### src/rtl/dft_tpi_profiler.sv
// dft_tpi_profiler: baseline / fault-injected / test-point views of a 16-input AND with saturating hit counters.
// Optional macro OBS_HITS_EN adds an obs_hits counter port.  Rev 1.0
`default_nettype none

module dft_tpi_profiler #(
  parameter int CNT_W = 16
) (
  input  logic             clk,
  input  logic             rst_n,
  input  logic [15:0]      in_vec,
  input  logic             in_valid,
  input  logic             test_mode,
  input  logic             cp_force_1,
  input  logic             fault_enable,
  input  logic             clr,
  output logic             out_base,
  output logic             out_tpi,
  output logic             obs,
  output logic [CNT_W-1:0] pat_cnt,
  output logic [CNT_W-1:0] base_hits,
  output logic [CNT_W-1:0] tpi_hits
`ifdef OBS_HITS_EN
  ,
  output logic [CNT_W-1:0] obs_hits
`endif
);

  localparam logic [CNT_W-1:0] CNT_ONE = {{(CNT_W-1){1'b0}}, 1'b1};

  logic n_lo;
  logic n_hi;
  logic n_lo_f;
  logic n_hi_c;
  logic base_c;
  logic tpi_c;
  logic obs_c;

  // Counters stick at all-ones instead of wrapping.
  function automatic logic [CNT_W-1:0] sat_inc(input logic [CNT_W-1:0] v, input logic en);
    return (en && !(&v)) ? v + CNT_ONE : v;
  endfunction

  always_comb begin
    n_lo   = &in_vec[7:0];
    n_hi   = &in_vec[15:8];
    base_c = n_lo & n_hi;
    n_lo_f = fault_enable | n_lo;
    n_hi_c = (test_mode & cp_force_1) | n_hi;
    tpi_c  = n_lo_f & n_hi_c;
    obs_c  = test_mode & n_lo_f;
  end

  always_ff @(posedge clk or negedge rst_n) begin
    if (!rst_n) begin
      out_base <= 1'b0;
      out_tpi  <= 1'b0;
      obs      <= 1'b0;
    end else if (in_valid) begin
      out_base <= base_c;
      out_tpi  <= tpi_c;
      obs      <= obs_c;
    end
  end

  // clr wins over a coincident increment; output registers are unaffected by it.
  always_ff @(posedge clk or negedge rst_n) begin
    if (!rst_n) begin
      pat_cnt   <= '0;
      base_hits <= '0;
      tpi_hits  <= '0;
    end else if (clr) begin
      pat_cnt   <= '0;
      base_hits <= '0;
      tpi_hits  <= '0;
    end else if (in_valid) begin
      pat_cnt   <= sat_inc(pat_cnt, 1'b1);
      base_hits <= sat_inc(base_hits, base_c);
      tpi_hits  <= sat_inc(tpi_hits, tpi_c);
    end
  end

`ifdef OBS_HITS_EN
  always_ff @(posedge clk or negedge rst_n) begin
    if (!rst_n) begin
      obs_hits <= '0;
    end else if (clr) begin
      obs_hits <= '0;
    end else if (in_valid) begin
      obs_hits <= sat_inc(obs_hits, obs_c);
    end
  end
`endif

endmodule

`default_nettype wire

### config.mk
export PLATFORM = asap7
export DESIGN_NAME = dft_tpi_profiler
export DESIGN_NICKNAME = d
export VERILOG_FILES = /design/src/rtl/dft_tpi_profiler.sv
export SDC_FILE = /design/constraint.sdc
export NUM_CORES = 1
export LEC_CHECK = 0
export BUFFER_PORTS_ARGS = -buffer_cell BUFx2_ASAP7_75t_R
export CELL_PAD_IN_SITES_DETAIL_PLACEMENT = 0
export CELL_PAD_IN_SITES_GLOBAL_PLACEMENT = 1
export CORE_ASPECT_RATIO = 0.9
export CORE_UTILIZATION = 40
export CORNER = BC
export CTS_BUF_LIST = BUFx2_ASAP7_75t_R BUFx4_ASAP7_75t_R BUFx8_ASAP7_75t_R
export DETAILED_ROUTE_END_ITERATION = 7
export PLACE_DENSITY = 0.77
export SLEW_MARGIN = 25
export SYNTH_ARGS = -nofsm -noshare
export SYNTH_HDL_FRONTEND = slang
export SYNTH_SLANG_ARGS = --single-unit
### constraint.sdc
# times in ps, capacitances in fF
create_clock -name clk -period 210 [get_ports clk]
set_input_delay 42 -clock clk [delete_from_list [all_inputs] [get_ports clk]]
set_output_delay 42 -clock clk [all_outputs]
set_load 3 [all_outputs]
==> out/results.txt, run 1 <==
pin count of the biggest net entering global routing: 52
RSZ-0062 raised after global routing: false
commonest non-fill, non-tap cell in the layout: BUFx2
library cells used by synthesis: 30
Initial DRT Pass Iterations: 3
Critical Path End: pat_cnt[15]$_DFFE_PN0P_
P_sw: 0.000157 W
Max Buffers Root-to-Sink: 2
Slew Limit Headroom: 0.771
die height: 11.8 um
Leak: 31.4 nW
Max Cap Viol: 0
Clock Power Share: 0.410
nets: 503
Net Sw Frac: 0.346
Least-Margin Pin Slew: 73.2 ps
# fillers: 611
Final Cycle Share: 0.978
synth warn: 1
worst reg-to-reg path cell count: 6
cts bufs inserted: 5
Worst EP arrival: 236 ps
CTS tree: done
Final min period: 205 ps
Clk Latency, worst-skew pair: 44 ps
antenna-violating nets left: 0
grt total ovfl: 0
internal power: 0.000296 W
Hold Crit Class: in2async
final hold vios: 0
Crit. Startpoint: pat_cnt[0]$_DFFE_PN0P_
number of hold buffers added after cts: 0
status: completed
Core ar.: 106 sq um
Ant. Diodes: 0
syn_area_per_cell: 0.135 sq um
Setup WS pre-CTS: 3.80 ps
P per Cell Area: 7990 nW/um^2
synthesized instance count: 318
Register Area: 19.3 sq um
vias in the first global route: 3195
number of top-level pins: 74
Startpoint Class: flop
# clock sinks: 51
Register-to-Register Setup Slack: 5 ps
drt wl/cell: 1.64 um
IO buf count: 73
Setup CP Type: reg2reg
M3 routed WL: 421 um
Logic pwr share: 0.141
Worst Skew: 3.86 ps
area of the multi-input gates: 20.1 sq um
first-pass GRT wire length: 1470 um
r2r endpoint: pat_cnt[15]$_DFFE_PN0P_
Layout area overhead: 31.8%
CP Max Fanout: 4
Final Slew Violations: 0
Power Total: 0.000453 W
Post-Syn Area: 43.0 sq um
share of layout cells above drive strength 1: 0.343
VDD IR max: 3.14 mV
Via density: 6.12
clock root cell: BUFx4
DR vias: 3387
final instance area: 56.7 sq um
fin util: 0.537
H-tree depth: 2
row count: 36
Critical Path Sink Type: flop
M4 wire len: 77 um
final hold slack: 11.5 ps
RD Place Congestion: 0.516
Finish-stage setup viols: 0
full die area: 153 sq um
Seq/Total Area, Yosys: 0.449
Clock transition at path regs: 22 ps
Initial Util: 0.408
DPL Wire Length: 704 um
Die W: 12.9 um
reg2reg start: pat_cnt[0]$_DFFE_PN0P_
register share of total power: 0.449
final worst slack: 4.52 ps
total track usage: 0.0737
Post-DP Area: 55.7 sq um
Routed WL: 908 um
commonest non-fill, non-tap cells in the layout: BUFx2 (75), INVx1 (57), DFFASRHQNx1 (51), TIEHIx1 (51), BUFx3 (37)
DRC: 0
FF+latch count, synth: 51
CP Data Required Time: 240 ps
M2 Wirelength: 371 um
Fmax: 4870 MHz
initial DRC count: 79
kinds of logic (layout without fill, tap and decap cells):
kind of cell    count (synthesis)  in the layout  share of synthesized area
compound gates                 64             64                      0.171
xor+xnor                        3              3                     0.0112
buf+inv                        70            183                     0.0875
flops                          51             51                      0.449
other cells                     1             51                    0.00102
simple gates                  129            129                      0.280
sequential cells by signal, summed over array words and instances (netlist names):
register and count:
base_hits 16, out_base 1, pat_cnt 16, out_tpi 1
obs 1, tpi_hits 16
per-stage QoR:
| step | TNS (ps) | std cells |
|---|---|---|
| after floorplan | -236 | 368 |
| after global placement | 0 | 543 |
| after detailed placement | 0 | 543 |
| after CTS | 0 | 551 |
| after global routing | 0 | 553 |
| final | 0 | 553 |
routing by layer:
| metal | track usage | vias to the layer above | share of wire |
|---|---|---|---|
| M1 | - | 1339 | - |
| M2 | 0.176 | 1833 | 0.41 |
| M3 | 0.142 | 172 | 0.46 |
| M4 | 0.0210 | 43 | 0.085 |
| M5 | 0.0233 | 0 | 0.043 |
| M6 | 0 | 0 | 0 |
| M7 | 0 | - | 0 |
final cells by class:
type | count | share of cell area
clock buffers | 7 | 0.0116
clock inverters | 1 | 0.00103
inverters | 57 | 0.0440
multi-input cells | 196 | 0.355
flip-flops and latches | 51 | 0.341
well taps | 72 | 0.0370
tie cells | 51 | 0.0393
repair buffers | 118 | 0.172
repair_timing:
| item | in CTS | in global routing |
|---|---|---|
| gates resized for setup | 0 | 1 |
| setup endpoints to repair | 0 | 14 |
| setup buffers | 0 | 2 |
worst min path at each step:
stage,from,endpoint,slack [ps],cells past startpoint
3_5_place_dp,base_hits[15]$_DFFE_PN0P_,base_hits[15]$_DFFE_PN0P_,43,1
5_1_grt,rst_n,base_hits[8]$_DFFE_PN0P_,13,2
2_1_floorplan,rst_n,base_hits[0]$_DFFE_PN0P_,25,0
4_1_cts,rst_n,base_hits[10]$_DFFE_PN0P_,13,2
3_3_place_gp,pat_cnt[15]$_DFFE_PN0P_,pat_cnt[15]$_DFFE_PN0P_,42,1
6_report,rst_n,base_hits[10]$_DFFE_PN0P_,11,2
synthesized netlist by cell type, drive strengths merged:
cell type | instances | area [sq um]
INV | 57 | 2.49
DFFASRHQN | 51 | 19.3
AND3 | 36 | 3.15
AO21 | 30 | 2.62
NAND2 | 21 | 1.90
NOR2 | 16 | 1.40
BUF | 13 | 1.27
OR3 | 13 | 1.14
AND2 | 10 | 0.875
AOI21 | 10 | 1.17
OR4 | 10 | 1.02
OR2 | 8 | 0.700
OA211 | 7 | 0.816
AND4 | 6 | 0.612
AOI211 | 5 | 0.875
AO31 | 3 | 0.700
AO32 | 3 | 0.350
NOR3 | 3 | 0.481
OAI21 | 3 | 0.350
OR5 | 3 | 0.350
XNOR2 | 3 | 0.481
NAND3 | 2 | 0.321
AND5 | 1 | 0.117
AO22 | 1 | 0.131
OA21 | 1 | 0.102
OA31 | 1 | 0.219
TIEHI | 1 | 0.0437
power by group through the flow:
stage / Combinational, W / Sequential (W) / Clock, W
finish: 0.0000641 / 0.000203 / 0.000186
global route: 0.0000682 / 0.000204 / 0.000197
CTS: 0.0000646 / 0.000204 / 0.000190
detailed placement: 0.0000644 / 0.000210 / 0
global placement: 0.0000640 / 0.000210 / 0
floorplan: 0.0000371 / 0.000211 / 0
worst max-delay path: stages (launching register included):
cell and delay [ps]:
DFFASRHQNx1 47, OR4x1 30, OR5x1 36, BUFx3 19, OR3x1 26, OR3x1 24, AOI21x1 9
No activity file was read; power rests on OpenSTA's default activity.
==> run 2: changes to the inputs <==
CORE_ASPECT_RATIO = 0.5   (was 0.9)
PLACE_DENSITY = default   (was 0.77)
PLACE_DENSITY_LB_ADDON = 0.12   (was default)
==> out/results.txt, run 2 (synthesis results as in run 1) <==
status: completed
Setup CP Type: reg2reg
drt wl/cell: 1.80 um (+9.9%)
CP Max Fanout: 4 (unchanged)
row count: 26 (-28%)
vias in the first global route: 3338 (+4.5%)
# clock sinks: 51 (unchanged)
Final Cycle Share: 0.987 (+0.00849)
cts bufs inserted: 5 (unchanged)
Max Cap Viol: 0 (unchanged)
Startpoint Class: flop
H-tree depth: 2 (unchanged)
Worst EP arrival: 237 ps (+2 ps)
biggest cell delay along the critical path: 45 ps (about the same)
number of top-level pins: 74 (unchanged)
Least-Margin Pin Slew: 117 ps (+44.0 ps)
r2r endpoint: pat_cnt[15]$_DFFE_PN0P_
Max Buffers Root-to-Sink: 2 (unchanged)
Final Slew Violations: 0 (unchanged)
Ant. Diodes: 0 (unchanged)
die height: 9.33 um (-21%)
commonest non-fill, non-tap cell in the layout: BUFx2
CP most frequent cell: OR3x1
Worst Skew: 3.15 ps (-0.701 ps)
final hold vios: 0 (unchanged)
Clk Latency, worst-skew pair: 44 ps (about the same)
Clock transition at path regs: 21 ps (about the same)
initial DRC count: 75 (-5.1%)
P per Cell Area: 8150 nW/um^2 (+2.0%)
share of layout cells above drive strength 1: 0.343 (unchanged)
Via density: 6.61 (+7.9%)
pin count of the biggest net entering global routing: 52 (unchanged)
CP max-delay cell: DFFASRHQNx1
Largest regs: base_hits x16, pat_cnt x16, tpi_hits x16
IO buf count: 73 (unchanged)
nets: 503 (unchanged)
Core ar.: 103 sq um (-2.6%)
DR vias: 3523 (+4.0%)
reg2reg start: pat_cnt[1]$_DFFE_PN0P_
RSZ-0062 raised after global routing: false
Initial Util: 0.419 (+0.0110)
Slew Limit Headroom: 0.634 (-0.138)
full die area: 156 sq um (+1.6%)
first-pass GRT wire length: 1560 um (+6.3%)
total track usage: 0.0765 (+0.00284)
RD Place Congestion: 0.574 (+11%)
antenna-violating nets left: 0 (unchanged)
Die W: 16.7 um (+29%)
Finish-stage setup viols: 0 (unchanged)
VDD IR max: 3.33 mV (+6.0%)
final worst slack: 2.74 ps (-1.78 ps)
Final min period: 207 ps (+1.78 ps)
Critical Path Sink Type: flop
CTS tree: done
Hold Crit Class: in2async
grt total ovfl: 0 (unchanged)
commonest non-fill, non-tap cells in the layout: BUFx2 (75), INVx1 (57), DFFASRHQNx1 (51), TIEHIx1 (51), BUFx3 (39)
Routed WL: 962 um (+5.9%)
Setup WS pre-CTS: -9.01 ps (-12.8 ps)
fin util: 0.545 (+0.00768)
Fmax: 4820 MHz (-0.86%)
Register-to-Register Setup Slack: 3 ps (-2 ps)
clock root cell: BUFx4
DPL Wire Length: 746 um (+6.1%)
Initial DRT Pass Iterations: 3 (unchanged)
Layout area overhead: 30.2%
CP Data Required Time: 240 ps (about the same)
Leak: 30.8 nW (-1.8%)
Critical Path, Cell by Cell: OR4x1 -> OR5x1 -> BUFx3 -> OR3x1 -> OR3x1 -> AOI21x1
Power Total: 0.000457 W (+0.79%)
worst reg-to-reg path cell count: 6 (unchanged)
DRC: 0 (unchanged)
==> run 2: cell count changes in the layout (fill, tap and decap cells not counted) <==
cell / before / now
BUFx6f: 8 / 6
BUFx3: 37 / 39
==> run 2: metal layers <==
metal | up-vias | global-route usage | wire [um]
M2 | 1914 | 0.170 | 371
M7 | - | 0 | 0
M1 | 1339 | - | -
M4 | 59 | 0.0277 | 84
M5 | 0 | 0.0227 | 49
M3 | 211 | 0.152 | 456
M6 | 0 | 0 | 0
==> run 2: stage by stage <==
step                      std cells  hold slack [ps]  setup TNS [ps]  cell area, sq um
after floorplan                 368             25.1            -236              45.8
after global placement          522             42.0           -42.9              55.0
after detailed placement        522             42.1           -79.2              55.0
after CTS                       532             12.8               0              55.9
after global routing            533             11.0               0              56.0
final                           533             8.23               0              56.0
==> run 2: worst max-delay path: cells and delay by family (launching register included) <==
| family | cells | cell delay (ps) |
|---|---|---|
| flip-flops | 1 | 45 |
| AO/OA/AOI/OAI | 1 | 9 |
| buffers and inverters | 1 | 19 |
| AND/OR/NAND/NOR | 4 | 119 |
==> run 2: how the worst max path moves through the flow <==
stage / start / cells past startpoint / slack [ps] / end
floorplan: base_hits[3]$_DFFE_PN0P_ / 7 / -18 / base_hits[3]$_DFFE_PN0P_
global placement: pat_cnt[2]$_DFFE_PN0P_ / 5 / -6 / pat_cnt[1]$_DFFE_PN0P_
detailed placement: pat_cnt[2]$_DFFE_PN0P_ / 5 / -9 / pat_cnt[6]$_DFFE_PN0P_
CTS: pat_cnt[2]$_DFFE_PN0P_ / 6 / 0.6 / pat_cnt[15]$_DFFE_PN0P_
global route: pat_cnt[1]$_DFFE_PN0P_ / 6 / 0.8 / pat_cnt[15]$_DFFE_PN0P_
finish: pat_cnt[1]$_DFFE_PN0P_ / 6 / 3 / pat_cnt[15]$_DFFE_PN0P_
==> run 2: cell type report <==
| class | count | area [sq um] |
|---|---|---|
| clock buffer | 7 | 0.656 |
| clock inverter | 1 | 0.0583 |
| fill | 593 | 46.7 |
| inverter | 57 | 2.49 |
| multi-input combinational | 196 | 20.1 |
| sequential | 51 | 19.3 |
| tap | 52 | 1.52 |
| tie | 51 | 2.23 |
| timing repair buffer | 118 | 9.61 |
==> run 2: repair_timing <==
action                     in CTS  in global routing
gates resized for setup         0                  1
setup buffers                   2                  1
setup endpoints to repair      19                  8
gates cloned                    0                  0
hold buffers                    0                  0
pin swaps                       2                  1
==> run 2: report_power, final <==
part / internal, W / switching, W
combinational: 0.0000247 / 0.0000419
sequential: 0.000202 / 0.00000113
clock: 0.0000713 / 0.000115
==> run 3: changes to the inputs <==
CORE_UTILIZATION = 39   (was 40)
CTS_BUF_LIST = default   (was BUFx2_ASAP7_75t_R BUFx4_ASAP7_75t_R BUFx8_ASAP7_75t_R)
==> out/results.txt, run 3 (synthesis results as in run 1) <==
cts bufs inserted: 5 (unchanged)
Max Cap Viol: 0 (unchanged)
Largest regs: base_hits x16, pat_cnt x16, tpi_hits x16
status: completed
Fmax: 4790 MHz (-0.81%)
Core ar.: 108 sq um (+5.0%)
Worst Skew: 3.84 ps (+0.683 ps)
P per Cell Area: 8650 nW/um^2 (+6.0%)
CTS resizes: 0 (unchanged)
Register Area: 19.3 sq um (unchanged)
DRC: 0 (unchanged)
Slew Limit Headroom: 0.763 (+0.129)
pin count of the biggest net entering global routing: 39 (-25%)
Power Total: 0.000494 W (+8.3%)
drt wl/cell: 1.77 um (-2.2%)
share of layout cells above drive strength 1: 0.356 (+0.0127)
final instance area: 57.2 sq um (+2.1%)
Startpoint Class: flop
fin util: 0.530 (-0.0151)
Layout area overhead: 32.9%
# clock sinks: 51 (unchanged)
nets: 514 (+2.2%)
M2 Wirelength: 382 um (+3.0%)
number of top-level pins: 74 (unchanged)
total track usage: 0.0758 (-0.000683)
Hold Crit Class: in2async
Final Slew Violations: 0 (unchanged)
Initial Util: 0.399 (-0.0199)
row count: 27 (+3.8%)
CP most frequent cell: OR3x1
Setup CP Type: reg2reg
Via density: 6.46 (-2.2%)
Clk Latency, worst-skew pair: 45 ps (about the same)
Leak: 32.0 nW (+3.8%)
initial DRC count: 65 (-13%)
Max Buffers Root-to-Sink: 2 (unchanged)
CP max-delay cell: DFFASRHQNx1
Worst EP arrival: 239 ps (about the same)
Post-DP Area: 55.5 sq um (+0.90%)
antenna-violating nets left: 0 (unchanged)
Routed WL: 964 um (+0.21%)
Initial DRT Pass Iterations: 4 (+1)
DR vias: 3529 (+0.17%)
VDD IR max: 3.55 mV (+6.6%)
final hold slack: 11.8 ps (+3.57 ps)
Critical Path Sink Type: flop
clock root cell: BUFx4
full die area: 159 sq um (+2.1%)
Finish-stage setup viols: 0 (unchanged)
grt total ovfl: 0 (unchanged)
RD Place Congestion: 0.568 (-1.0%)
first-pass GRT wire length: 1560 um (-0.32%)
final worst slack: 1.04 ps (-1.70 ps)
commonest non-fill, non-tap cell in the layout: BUFx2
Final min period: 209 ps (+1.70 ps)
Least-Margin Pin Slew: 76.0 ps (-41.3 ps)
commonest non-fill, non-tap cells in the layout: BUFx2 (75), INVx1 (57), DFFASRHQNx1 (51), TIEHIx1 (51), BUFx3 (51)
# fillers: 624 (+5.2%)
H-tree depth: 2 (unchanged)
die height: 9.43 um (+1.0%)
final hold vios: 0 (unchanged)
CP Max Fanout: 4 (unchanged)
DPL Wire Length: 748 um (+0.17%)
Die W: 16.9 um (+1.1%)
RSZ-0062 raised after global routing: true
Setup WS pre-CTS: -4.26 ps (+4.75 ps)
CP Data Required Time: 240 ps (about the same)
biggest cell delay along the critical path: 45 ps (about the same)
CTS tree: done
M3 routed WL: 467 um (+2.4%)
Final Cycle Share: 0.995 (+0.00808)
Ant. Diodes: 0 (unchanged)
Critical Path, Cell by Cell: OR4x1 -> OR5x1 -> BUFx3 -> OR3x1 -> OR3x1 -> AOI21x1
IO buf count: 73 (unchanged)
Clock transition at path regs: 21 ps (about the same)
area of the multi-input gates: 20.3 sq um (+1.0%)
vias in the first global route: 3432 (+2.8%)
M4 wire len: 69 um (-18%)
-- run 3: changes by cell type in the layout (fill, tap and decap cells not counted) --
cell	delta
INVx2	-1
BUFx8	+2
BUFx6f	-3
OA31x2	+1
OR3x1	+1
OR3x2	-1
BUFx3	+12
-- run 3: path summary, 6_finish.rpt --
path	start	to	slack, ps	cells past startpoint
setup / recovery	pat_cnt[3]$_DFFE_PN0P_	pat_cnt[15]$_DFFE_PN0P_	1	6
hold / removal	rst_n	tpi_hits[2]$_DFFE_PN0P_	12	2
setup reg to reg	pat_cnt[3]$_DFFE_PN0P_	pat_cnt[15]$_DFFE_PN0P_	1	6
hold reg to reg	base_hits[15]$_DFFE_PN0P_	base_hits[15]$_DFFE_PN0P_	43	1
max in group asynchronous	rst_n	base_hits[4]$_DFFE_PN0P_	144	3
min in group clk	test_mode	obs$_DFFE_PN0P_	20	3
-- run 3: routing by layer --
layer | track usage | vias to the layer above | part of all wire
M7 | 0 | - | 0
M6 | 0 | 0 | 0
M5 | 0.0214 | 0 | 0.046
M4 | 0.0238 | 59 | 0.072
M3 | 0.154 | 183 | 0.48
M2 | 0.168 | 1922 | 0.40
M1 | - | 1365 | -
-- run 3: cell type report --
| class | instances | share of cell area |
|---|---|---|
| tie | 51 | 0.0390 |
| inverter | 57 | 0.0436 |
| tap | 54 | 0.0275 |
| sequential | 51 | 0.338 |
| clock buffer | 8 | 0.0163 |
| multi-input combinational | 197 | 0.355 |
| timing repair buffer | 128 | 0.180 |
-- run 3: what timing repair did --
action / in CTS / in global routing
setup endpoints to repair: 12 / 11
setup buffers: 4 / 1
hold endpoints to repair: 0 / 7
hold buffers: 0 / 1
cloned: 0 / 1
pin swaps: 5 / 3
-- run 3: report_power, final --
| part | internal, W | switching, W | total (W) | leakage, nW |
|---|---|---|---|---|
| sequential | 0.000202 | 0.00000112 | 0.000203 | 5.09 |
| clock | 0.000106 | 0.000117 | 0.000223 | 0.728 |
| combinational | 0.0000254 | 0.0000423 | 0.0000678 | 26.1 |
| total | 0.000334 | 0.000160 | 0.000494 | 32.0 |
-- run 3: stage by stage --
step | cells | TNS (ps)
floorplan | 368 | -236
global placement | 531 | -15.0
global route | 546 | -17.4
finish | 546 | 0
CTS | 543 | -2.29
detailed placement | 531 | -22.1
-- run 3: worst max-delay path: cells and delay by family, from the launching register on --
family | cells | cell delay, ps
AND/OR/NAND/NOR | 4 | 122
buffers and inverters | 1 | 19
flip-flops | 1 | 45
AO/OA/AOI/OAI | 1 | 9
